### config.mk
export PLATFORM = ihp-sg13g2
export DESIGN_NAME = fifo_reader
export DESIGN_NICKNAME = d
export VERILOG_FILES = /design/src/rtl/fifo_reader.sv
export SDC_FILE = /design/constraint.sdc
export NUM_CORES = 1
export LEC_CHECK = 0
export ABC_AREA = 0
export BUFFER_PORTS_ARGS = -buffer_cell sg13g2_buf_2
export CORE_AREA = 24 24 87 90
export CTS_CLUSTER_SIZE = 4
export DETAILED_ROUTE_END_ITERATION = 7
export DIE_AREA = 0 0 111 114
export GPL_TIMING_DRIVEN = 1
export PLACE_DENSITY = 0.65
export SLEW_MARGIN = 20
export SYNTH_ARGS = -nofsm -noshare
export SYNTH_HDL_FRONTEND = slang
export SYNTH_SLANG_ARGS = --single-unit
### constraint.sdc
create_clock -name clk -period 1.2 [get_ports clk]
set_clock_uncertainty 0.1 [all_clocks]
set_input_delay 0.12 -clock clk [delete_from_list [all_inputs] [get_ports clk]]
set_output_delay 0.12 -clock clk [all_outputs]
set_load 0.01 [all_outputs]
### src/rtl/fifo_reader.sv
// rtl/fifo_reader.sv - read-side controller that drains syn_fifo onto a valid/ready stream
module fifo_reader #(
    parameter int DATA_WIDTH  = 4,
    parameter int COUNT_WIDTH = 8
) (
    input  logic                   clk,
    input  logic                   rst,
    input  logic                   fifo_empty,
    input  logic [DATA_WIDTH-1:0]  fifo_data,
    output logic                   fifo_rd_en,
    input  logic                   enable,
    output logic [DATA_WIDTH-1:0]  m_data,
    output logic                   m_valid,
    input  logic                   m_ready,
    output logic [COUNT_WIDTH-1:0] words_out,
    output logic                   busy
);

    logic [1:0]             occ_q, occ_d;
    logic                   inflight_q;
    logic [DATA_WIDTH-1:0]  head_q, head_d;
    logic [DATA_WIDTH-1:0]  tail_q, tail_d;
    logic [COUNT_WIDTH-1:0] words_q, words_d;

    logic       pop;
    logic [1:0] occ_after_pop;
    logic [1:0] committed;

    assign m_valid   = (occ_q != 2'd0);
    assign m_data    = head_q;
    assign words_out = words_q;
    assign busy      = (occ_q != 2'd0) | inflight_q;

    assign pop           = m_valid & m_ready;
    assign occ_after_pop = occ_q - {1'b0, pop};
    // Slots already spoken for after this cycle's pop; a read is only issued if one stays free.
    assign committed     = occ_after_pop + {1'b0, inflight_q};

    // rst gates the read directly so the FIFO is never read while the block is held in reset.
    assign fifo_rd_en = rst & enable & ~fifo_empty & (committed < 2'd2);

    always_comb begin
        head_d  = head_q;
        tail_d  = tail_q;
        occ_d   = committed;
        words_d = words_q + {{(COUNT_WIDTH-1){1'b0}}, pop};

        if (pop && (occ_q == 2'd2)) begin
            head_d = tail_q;
        end

        // Incoming word lands at head if the buffer drains empty this cycle, else behind it.
        if (inflight_q) begin
            if (occ_after_pop == 2'd0) begin
                head_d = fifo_data;
            end else begin
                tail_d = fifo_data;
            end
        end
    end

    always_ff @(posedge clk or negedge rst) begin
        if (!rst) begin
            occ_q      <= 2'd0;
            inflight_q <= 1'b0;
            head_q     <= '0;
            tail_q     <= '0;
            words_q    <= '0;
        end else begin
            occ_q      <= occ_d;
            inflight_q <= fifo_rd_en;
            head_q     <= head_d;
            tail_q     <= tail_d;
            words_q    <= words_d;
        end
    end

endmodule

# After elaboration in Yosys (flattened, before gate mapping)
# Index checks and enable logic that the tools add are counted.
op_classes:
  n_addsub: 3
  n_lt_le_gt_ge: 1
  eq_ne: 1
  muxes: 3
  n_bitwise: 7
  reduce_logical: 4
op_table:
  columns: ["operator", "count"]
  rows:
  - ["$mux W4", 3]
  - ["$add A8 B1 Y8", 1]
  - ["$and A1 B1 Y1", 4]
  - ["$add A2 B1 Y2", 1]
  - ["$eq A2 B2 Y1 const B", 1]
  - ["$logic_not A2 Y1", 1]
  - ["$lt A2 B2 Y1 const B", 1]
  - ["$not A1 Y1", 2]
  - ["$reduce_and A2 Y1", 1]
  - ["$reduce_bool A2 Y1", 1]
  - ["$sub A2 B1 Y2", 1]
  - ["$logic_and A1 B1 Y1", 1]
  - ["$or A1 B1 Y1", 1]
word_totals:
  ff_bits: 19
  input_bits: 9

# Longest topological paths before layout
# Gate-level depths: netlist (run 1).
depth:
  depth_word: 6
  ltp_mapped: 4

# Least setup slack after synthesis (run 1)
# Ideal clock, no wire load.
synth_path:
  path_type: "register -> register"
  start: "reg occ_q[0]"
  end: "reg tail_q[0]"
  arrival_time_ns: 0.699
  slack_ns: 0.278
  path_stages_with_launch: 4
  n_path_buf: 0
  synth_period_minus_slack_ns: 0.922
  path_cell_list: "dfrbpq_1 > nor2b_1 > o21ai_1 > mux2_2"
synth_via:
  elab_chain_cells: 6
synth_lines:
  columns: ["element", "line_no", "source"]
  rows:
  - ["from (decl)", "19", "logic [1:0] occ_q, occ_d;"]
  - ["from (signal assigned)", "64", "occ_q <= 2'd0;"]
  - ["from (signal assigned)", "70", "occ_q <= occ_d;"]
  - ["$reduce_bool A2 Y1", "29", "assign m_valid = (occ_q != 2'd0);"]
  - ["$and A1 B1 Y1", "34", "assign pop = m_valid & m_ready;"]
  - ["$sub A2 B1 Y2 (*)", "35", "assign occ_after_pop = occ_q - {1'b0, pop};"]
  - ["$logic_not A2 Y1 (*)", "54", "if (occ_after_pop == 2'd0) begin"]
  - ["$not A1 Y1 (no source line) (*)", null, null]
  - ["$reduce_and A2 Y1 (no source line) (*)", null, null]
  - ["to (signal assigned)", "73", "tail_q <= tail_d;"]
  - ["to (decl)", "22", "logic [DATA_WIDTH-1:0] tail_q, tail_d;"]
# Mark *: on every way between the ends. The rest lies on a longest branch, timed or not.
# A chain may end at the register's enable or synchronous reset.

# Final worst setup path (run 1)
layout_path:
  start: "reg occ_q[1]"
  end: "reg inflight_q"
layout_via:
  elab_chain_cells: 6
layout_lines:
  columns: ["element", "line_no", "source"]
  rows:
  - ["$reduce_bool A2 Y1", "29", null]
  - ["$and A1 B1 Y1", "34", null]
  - ["$sub A2 B1 Y2 (*)", "35", null]
  - ["$add A2 B1 Y2 (*)", "37", "assign committed = occ_after_pop + {1'b0, inflight_q};"]
  - ["$lt A2 B2 Y1 (*)", "40", "assign fifo_rd_en = rst & enable & ~fifo_empty & (committed < 2'd2);"]
  - ["$and A1 B1 Y1 (*)", "40", null]
  - ["to (signal assigned)", "71", "inflight_q <= fifo_rd_en;"]
  - ["to (decl)", "20", "logic inflight_q;"]
# Marks and branches as above.

==> summary.md, run 1 <==
| Metric | Value |
|---|---|
| Minimum clock period | 1.14 ns |
| Iteration count of the initial detailed-routing pass | 3 |
| Max-fanout violation count | 0 |
| Post-synth cell types | 25 |
| RSZ-0062 raised after global routing | no |
| CTS tree | built |
| Initial Utilization | 0.444 |
| Layout area overhead | 20.3% |
| Top FF cell, synth | dfrbpq_1 |
| Initial antenna violation count | 0 |
| CP Capture Type | flip-flop |
| Die Height | 114 µm |
| Synth Instances | 91 |
| Core Rows | 16 |
| Rel. slew slack | 0.858 |
| Most common cell in the netlist | dfrbpq_1 |
| WL Metal3 | 1430 µm |
| Wire length of the first global-routing pass | 4900 µm |
| H-tree depth | 2 |
| Metal4 WL post-DR | 0 µm |
| Chip width | 111 µm |
| Pwr dens | 871 nW/µm² |
| Final ANT Viol Nets | 0 |
| Worst hold margin | 0.0243 ns |
| Critical path class | flip-flop to flip-flop |
| FMAX | 880 MHz |
| Final setup fails | 0 |
| Largest area contributor in the netlist | dfrbpq_1 |
| Via count | 721 |
| Port bufs | 23 |
| GRT Resource Usage Total | 0.0373 |
| Syn Std Cell Area | 1690 µm² |
| Top-area cell type share of the netlist area | 0.552 |
| Yosys warning count | 1 |
| Slew Limit Fails | 0 |
| Die area | 12,700 µm² |
| Vias in the first global route | 759 |
| Skew-Pair Late Insertion Delay | 0.19 ns |
| Worst EP required | 1.19 ns |
| Core ar. | 3800 µm² |
| Critical path's slowest cell | dlygate4sd3_1 |
| Cts bufs inserted | 5 |
| Antenna cells | 0 |
| Finished Layout Cells | 128 |
| Sequential fraction of the synthesis area | 0.552 |
| Tap Cells | 0 |
| Routability congestion estimate | 0.502 |
| Placed cell count | 117 |
| Avg Vias per Cell | 5.63 |
| Final Hold Vio Count | 0 |
| Metal2 wire length | 1640 µm |
| Crit path arrival time | 1.12 ns |
| DP HPWL | 2370 µm |
| Power, Total | 1770 µW |
| Worst vdd ir | 6.60 mV |
| Layout cell share with drive strength beyond 1 | 0.281 |
| Net count, final | 138 |
| Post-synth top cells | dfrbpq_1, inv_1, nor2_1, xor2_1 |
| Residual DRC | 0 |
| Initial DRC Count | 26 |
| CP Launch Type | flip-flop |
| Net Count, Synth | 100 |
| Cells along the critical path | inv_1 > o21ai_1 > a21oi_2 > dlygate4sd3_1 |
| Synth area leaders | dfrbpq_1, inv_1, xor2_1 |
| CTS Buffer Depth | 2 |
| Final TNS setup | 0 ns |
| Sink Count | 19 |
| Largest net degree at the start of global routing | 9 |
| Filler Cell Count | 226 |
| IO Count | 24 |
| Reg clk slew, reported paths | 0.06 ns |
| Worst hold path class | primary input to flip-flop |
| Routed len/inst | 24.0 µm |
| #FFs+latches synth | 19 |
| Final wirelength | 3070 µm |
| Grt total ovfl | 0 |
| Status | finished clean |
| Worst slew pin tran | 0.356 ns |
| Root Driver | buf_2 |
| Leakage power total | 0.120 µW |
| Max FO, Critical Path | 6 |
| CP peak stage delay | 0.39 ns |
| Synthesized area per cell | 18.5 µm² |
| Tcrit/Tclk final | 0.947 |
| Max-Cap Viols | 0 |
critical path: cells and delay by family, from the launching register on:
family | cells | cell delay (ns)
flops | 1 | 0.22
compound gates | 2 | 0.25
buf+inv | 2 | 0.45
timing repair:
| action | 4_1_cts | 5_1_grt |
|---|---|---|
| hold buffers | 2 | 0 |
| setup buffers | 0 | 3 |
| endpoints found under the setup margin | 0 | 2 |
| endpoints found under the hold margin | 1 | 0 |
| resized for setup | 0 | 5 |
sequential cells by signal, indices dropped and copies added, names as in the netlist:
name,count
words_out,8
inflight_q,1
m_data,4
tail_q,4
occ_q,2
metal layers:
layer   vias up  share of wire  global-route usage
Metal2      323           0.53              0.0906
Metal4        0              0                   0
Metal1      398              -                   -
Metal3        0           0.47              0.0622
Metal5        -              0                   0
where the power goes:
group,internal [µW],switching (µW)
Combinational,188,181
Sequential,1090,83.9
Clock,85.3,136
Total,1370,401
cell families after synthesis:
family | Yosys count | synth area share
muxes | 4 | 0.0441
AOI/OAI and AO/OA | 9 | 0.0623
and+or+nand+nor | 35 | 0.211
xor gates and xnor gates | 9 | 0.0774
buffers and inverters | 15 | 0.0538
DFF | 19 | 0.552
final cells by class:
| class | instances | area, µm² | area share |
|---|---|---|---|
| clock buffers | 5 | 45.4 | 0.0223 |
| clock inverters | 1 | 5.44 | 0.00268 |
| inverters | 14 | 76.2 | 0.0375 |
| multi-input cells | 57 | 675 | 0.332 |
| repair buffers | 32 | 292 | 0.144 |
| flip-flops and latches | 19 | 936 | 0.461 |
worst paths after layout:
kind,from,endpoint,slack (ns),cells past startpoint
max in group asynchronous,rst,words_out[6],0.64,2
min,fifo_data[3],tail_q[3],0.02,2
max,occ_q[1],inflight_q,0.06,4
max reg2reg,occ_q[1],inflight_q,0.06,4
min in group asynchronous,rst,m_data[2],0.07,1
min reg2reg,words_out[7],words_out[7],0.19,1
metrics by stage:
step	setup slack (ns)	instance area, µm²	utilization
3_3_place_gp	0.197	1910	0.502
6_report	0.0641	2030	0.534
4_1_cts	0.0161	1990	0.524
2_1_floorplan	0.278	1690	-
5_1_grt	0.00748	2030	0.534
3_5_place_dp	0.119	1910	0.502
layout by cell type, fill, tap and decap left out, types with 5 or more instances in the layout:
cell type,instances
dfrbpq_1,16
inv_1,15
xor2_1,5
buf_1,7
buf_2,28
nor2_1,5
Note: power is estimated with default switching activity, not from simulation.
==> run 2, diff against run 1 <==
--- a/config.mk
+++ b/config.mk
@@ -13,6 +13,7 @@
 export DIE_AREA = 0 0 111 114
 export GPL_TIMING_DRIVEN = 1
 export PLACE_DENSITY = 0.65
+export RECOVER_POWER = 100
 export SLEW_MARGIN = 20
 export SYNTH_ARGS = -nofsm -noshare
 export SYNTH_HDL_FRONTEND = slang
==> run 2 against run 1 <==
Net effect: global-route usage unchanged; utilization is 0.76 points lower; setup slack improved by 0.00077 ns; flip-flop and latch count is the same; cell area is 1.4% lower; largest power group unchanged.
==> summary.md, run 2 (synthesis results as in run 1) <==
| Metric | Value |
|---|---|
| Reg clk slew, reported paths | 0.06 ns (about the same) |
| Tcrit/Tclk final | 0.946 (about the same) |
| Avg Vias per Cell | 5.65 (+0.28%) |
| Layout area overhead | 18.6% |
| Minimum clock period | 1.14 ns (-0.000772 ns) |
| Commonest cells after routing, fill and taps aside | buf_1, dfrbpq_1, inv_1 |
| CP Capture Type | flip-flop |
| FMAX | 881 MHz (about the same) |
| Worst hold margin | 0.0240 ns (-0.000341 ns) |
| Core ar. | 3800 µm² (unchanged) |
| Chip width | 111 µm (unchanged) |
| Iteration count of the initial detailed-routing pass | 3 (unchanged) |
| Grt total ovfl | 0 (unchanged) |
| Pre-CTS setup slack | 0.119 ns (unchanged) |
| H-tree depth | 2 (unchanged) |
| Rel. slew slack | 0.858 (about the same) |
| Vias in the first global route | 759 (unchanged) |
| Hold Path End | tail_q[3] |
| Largest net degree at the start of global routing | 9 (unchanged) |
| Final wirelength | 3060 µm (-0.36%) |
| Most common cell after layout, fill and taps aside | buf_1 |
| Initial antenna violation count | 0 (unchanged) |
| Sink Count | 19 (unchanged) |
| CTS tree | built |
| CTS Buffer Depth | 2 (unchanged) |
| Root Driver | buf_2 |
| Port bufs | 23 (unchanged) |
| Routed len/inst | 23.9 µm (-0.36%) |
| Final Hold Vio Count | 0 (unchanged) |
| Hold_sp | fifo_data[3] |
| Final setup fails | 0 (unchanged) |
| Crit path arrival time | 1.12 ns (about the same) |
| Worst EP required | 1.19 ns (about the same) |
| CP Launch Type | flip-flop |
| Cell Int Power | 1340 µW (-2.1%) |
| Leakage power total | 0.121 µW (+0.30%) |
| Logic pwr share | 0.195 (-0.014) |
| Pwr dens | 868 nW/µm² (-0.31%) |
| Hold Crit Depth | 2 (unchanged) |
| DP HPWL | 2370 µm (unchanged) |
| RR Endpoint | inflight_q |
| R2r setup slk | 0.06 ns (about the same) |
| Max-Cap Viols | 0 (unchanged) |
| Tap Cells | 0 (unchanged) |
| Die Height | 114 µm (unchanged) |
| RSZ-0062 raised after global routing | no |
| Power, Total | 1740 µW (-1.7%) |
| Skew-Pair Late Insertion Delay | 0.20 ns (about the same) |
| Cts bufs inserted | 5 (unchanged) |
| Net count, final | 138 (unchanged) |
| Wire length of the first global-routing pass | 4900 µm (unchanged) |
| Flop pwr share | 0.677 (+0.011) |
| Worst vdd ir | 5.78 mV (-12%) |
| Metal4 WL post-DR | 0 µm (unchanged) |
| Critical path class | flip-flop to flip-flop |
| Slew Limit Fails | 0 (unchanged) |
| Final worst slack | 0.0649 ns (+0.000772 ns) |
| Worst hold path class | primary input to flip-flop |
| Layout cell share with drive strength beyond 1 | 0.156 (-0.125) |
| Via count | 723 (+0.28%) |
| FF-to-FF Start | occ_q[1] |
| Finished Layout Cells | 128 (unchanged) |
| Worst slew pin tran | 0.356 ns (+0.000320 ns) |
| Status | finished clean |
| Die area | 12,700 µm² (unchanged) |
| Path depth of the worst reg2reg path | 4 (unchanged) |
| Max FO, Critical Path | 6 (unchanged) |
| Routability congestion estimate | 0.502 (unchanged) |
| WL Metal3 | 1430 µm (-0.21%) |
| Residual DRC | 0 (unchanged) |
| Core Rows | 16 (unchanged) |
| Final TNS setup | 0 ns (unchanged) |
| Power share of the clock group | 0.128 (+0.003) |
| Initial DRC Count | 22 (-15%) |
| Antenna cells | 0 (unchanged) |
| NetSw | 398 µW (-0.52%) |
| Final ANT Viol Nets | 0 (unchanged) |
| Metal2 wire length | 1630 µm (-0.55%) |
| Max reg flops | 8 (unchanged) |
| IO Count | 24 (unchanged) |
| Sw Ratio | 0.229 (+0.00280) |
| GRT Resource Usage Total | 0.0373 (unchanged) |
| Placed cell count | 117 (unchanged) |
| Max-fanout violation count | 0 (unchanged) |
| Initial Utilization | 0.444 (unchanged) |
-- run 2: layer usage --
layer | vias up | track usage | share of wire
Metal3 | 0 | 0.0622 | 0.47
Metal1 | 398 | - | -
Metal2 | 325 | 0.0906 | 0.53
Metal4 | 0 | 0 | 0
Metal5 | - | 0 | 0
-- run 2: timing repair --
| item | 4_1_cts | 5_1_grt |
|---|---|---|
| hold buffers | 2 | 0 |
| endpoints found under the hold margin | 1 | 0 |
| gates resized for setup | 0 | 5 |
| setup endpoints to repair | 0 | 2 |
| setup buffers | 0 | 3 |
-- run 2: area by class of cell --
class | count | area [µm²]
timing repair buffer | 32 | 263
multi-input combinational | 57 | 675
inverter | 14 | 76.2
clock buffer | 5 | 45.4
sequential | 19 | 936
fill | 230 | 1800
clock inverter | 1 | 5.44
-- run 2: metrics by stage --
step	area, µm²	utilization
floorplan	1690	-
global placement	1910	0.502
detailed placement	1910	0.502
CTS	1990	0.524
global route	2000	0.526
finish	2000	0.526
-- run 2: worst max-delay path, cell delays in order (launching register included) --
cell and delay (ns):
dfrbpq_2 0.22, inv_1 0.06, o21ai_1 0.15, a21oi_2 0.10, dlygate4sd3_1 0.39
-- run 2: power groups by stage --
| stage | sequential [µW] | combinational, µW | clock (µW) |
|---|---|---|---|
| global placement | 1190 | 368 | 0 |
| finish | 1180 | 339 | 222 |
| floorplan | 1200 | 179 | 0 |
| global route | 1200 | 388 | 259 |
| detailed placement | 1200 | 372 | 0 |
| CTS | 1180 | 378 | 232 |
-- run 2: how the worst max path moves through the flow --
stage,slack (ns),from,cells past startpoint,to
after detailed placement,0.12,occ_q[1],3,words_out[4]
after CTS,0.02,occ_q[1],4,inflight_q
after global routing,0.009,occ_q[1],4,inflight_q
final,0.06,occ_q[1],4,inflight_q
after global placement,0.20,occ_q[1],3,words_out[7]
after floorplan,0.28,occ_q[0],3,tail_q[0]
==> run 3, diff against run 2 <==
--- a/config.mk
+++ b/config.mk
@@ -7,12 +7,12 @@
 export LEC_CHECK = 0
 export ABC_AREA = 0
 export BUFFER_PORTS_ARGS = -buffer_cell sg13g2_buf_2
-export CORE_AREA = 24 24 87 90
+export CORE_MARGIN = 24
+export CORE_UTILIZATION = 30
 export CTS_CLUSTER_SIZE = 4
 export DETAILED_ROUTE_END_ITERATION = 7
-export DIE_AREA = 0 0 111 114
 export GPL_TIMING_DRIVEN = 1
-export PLACE_DENSITY = 0.65
+export PLACE_DENSITY = 0.48
 export RECOVER_POWER = 100
 export SLEW_MARGIN = 20
 export SYNTH_ARGS = -nofsm -noshare
==> constraint.sdc (replaced) <==
create_clock -name clk -period 1.4 [get_ports clk]
set_clock_uncertainty 0.1 [all_clocks]
set_input_delay 0.14 -clock clk [delete_from_list [all_inputs] [get_ports clk]]
set_output_delay 0.14 -clock clk [all_outputs]
set_load 0.01 [all_outputs]
==> run 3 against run 2 <==
Net effect: routed wire length fell by 7.1%; critical endpoint is now fifo_rd_en; critical path type is now flip-flop to output port; largest power group unchanged; die area rose by 20%; highest routed layer is now Metal4; cell count fell by 4.7%.
==> summary.md, run 3 (synthesis results as in run 1) <==
| Metric | Value |
|---|---|
| Slew Limit Fails | 0 (unchanged) |
| Layout area overhead | 15.5% |
| Rel. slew slack | 0.859 (+0.00111) |
| Worst vdd ir | 4.05 mV (-30%) |
| Worst EP required | 1.16 ns (-0.03 ns) |
| Die area | 15,100 µm² (+20%) |
| Chip width | 123 µm (+11%) |
| Grt total ovfl | 0 (unchanged) |
| Leakage power total | 0.218 µW (+81%) |
| FMAX | 897 MHz |
| Routability congestion estimate | 0.499 (-0.68%) |
| Filler Cell Count | 362 (+57%) |
| Reg clk slew, reported paths | 0.04 ns (-0.02 ns) |
| Core ar. | 5380 µm² (+41%) |
| Tcrit/Tclk final | 0.796 |
| Avg Vias per Cell | 5.78 (+2.3%) |
| Root Driver | buf_4 |
| Via count | 705 (-2.5%) |
| CP Capture Type | output port |
| Core Rows | 19 (+3) |
| Worst hold path class | primary input to flip-flop |
| Net count, final | 132 (-4.3%) |
| Largest net degree at the start of global routing | 9 (unchanged) |
| Status | finished clean |
| Final Hold Vio Count | 0 (unchanged) |
| CP peak stage delay | 0.22 ns (-0.17 ns) |
| Initial DRC Count | 21 (-4.5%) |
| IO Count | 24 (unchanged) |
| Pre-CTS setup slack | 0.354 ns (+0.235 ns) |
| Buf+Inv Stages, Crit Path | 1 (-1) |
| Critical path class | flip-flop to output port |
| Post-CTS Repair Setup Buffers | 0 (unchanged) |
| Layout cell share with drive strength beyond 1 | 0.115 (-0.0415) |
| Wire length of the first global-routing pass | 4570 µm (-6.6%) |
| Tap Cells | 0 (unchanged) |
| CP Launch Type | flip-flop |
| Commonest cells after routing, fill and taps aside | dfrbpq_1, buf_1, inv_1 |
| Worst slew pin tran | 0.353 ns (-0.00280 ns) |
| Sink Count | 19 (unchanged) |
| CTS tree | built |
| Crit path arrival time | 0.87 ns (-0.25 ns) |
| Minimum clock period | 1.11 ns |
| Max reg flops | 8 (unchanged) |
| Hold_buf cts | 0 (-2) |
| Iteration count of the initial detailed-routing pass | 3 (unchanged) |
| CTS Buffer Depth | 2 (unchanged) |
| Max FO, Critical Path | 5 (-1) |
| Die Height | 123 µm (+7.9%) |
| RSZ-0062 raised after global routing | no |
| Routed len/inst | 23.3 µm (-2.5%) |
| Final wirelength | 2840 µm (-7.1%) |
| Residual DRC | 0 (unchanged) |
| Final worst slack | 0.286 ns (+0.221 ns) |
| Final setup fails | 0 (unchanged) |
| Crit-path leading delay family | flip-flops |
| Vias in the first global route | 770 (+1.4%) |
| Cells along the critical path | nor2b_1 > a22oi_1 > a21oi_1 > buf_1 |
| Max-Cap Viols | 0 (unchanged) |
| Critical path's slowest cell | dfrbpq_1 |
| Cts bufs inserted | 5 (unchanged) |
| Final TNS setup | 0 ns (unchanged) |
| Initial Utilization | 0.314 (-0.130) |
| Max-fanout violation count | 0 (unchanged) |
| Initial antenna violation count | 0 (unchanged) |
| Skew-Pair Late Insertion Delay | 0.18 ns (-0.02 ns) |
| Pwr dens | 787 nW/µm² (-9.3%) |
| Antenna cells | 0 (unchanged) |
| H-tree depth | 2 (unchanged) |
| Port bufs | 23 (unchanged) |
| GRT Resource Usage Total | 0.0282 (-0.00907) |
| Final ANT Viol Nets | 0 (unchanged) |
| Post-CTS Resized | 0 (unchanged) |
| DP HPWL | 2370 µm (-0.14%) |
-- run 3: changes by cell type in the layout (fill, tap and decap cells not counted), sizes merged --
cell and delta:
buf -4, dlygate4sd3 -2
-- run 3: final timing paths --
| path | from | end | slack (ns) | depth (start not counted) |
|---|---|---|---|---|
| min in group asynchronous | rst | occ_q[1] | 0.16 | 1 |
| setup reg to reg | occ_q[1] | words_out[7] | 0.34 | 3 |
| hold / removal | enable | inflight_q | 0.03 | 3 |
| setup / recovery | occ_q[0] | fifo_rd_en | 0.29 | 4 |
| hold reg to reg | words_out[7] | words_out[7] | 0.17 | 1 |
| max in group asynchronous | rst | words_out[1] | 0.77 | 2 |
-- run 3: where the power goes --
part,switching (µW),internal [µW]
Clock,112,133
Combinational,151,131
Sequential,65.8,941
-- run 3: metal layers --
| metal | global-route usage | vias up | wire length [µm] |
|---|---|---|---|
| Metal5 | 0 | - | 0 |
| Metal1 | - | 384 | - |
| Metal2 | 0.0611 | 319 | 1400 |
| Metal4 | 0 | 0 | 6 |
| Metal3 | 0.0525 | 2 | 1440 |
-- run 3: through the flow --
| step | power (µW) | hold WS [ns] | cells | area, µm² | utilization |
|---|---|---|---|---|---|
| finish | 1530 | 0.0252 | 122 | 1950 | 0.362 |
| global route | 1630 | 0.0207 | 122 | 1950 | 0.362 |
| CTS | 1580 | 0.0235 | 122 | 1980 | 0.368 |
| detailed placement | 1340 | 0.169 | 116 | 1900 | 0.354 |
| global placement | 1340 | 0.174 | 116 | 1900 | 0.354 |
| floorplan | 1180 | 0.137 | 91 | 1690 | - |
-- run 3: cell type report --
cell class	count	area, µm²	share of cell area
repair buffers	26	201	0.103
multi-input cells	57	662	0.340
flip-flops and latches	19	931	0.478
clock inverters	1	5.44	0.00279
inverters	14	76.2	0.0391
clock buffers	5	72.6	0.0372
-- run 3: worst min-delay path: cells and delay by family --
| family | cells | cell delay [ns] |
|---|---|---|
| buffers and inverters | 1 | 0.06 |
| AOI/OAI and AO/OA | 1 | 0.04 |
| and+or+nand+nor | 1 | 0.04 |
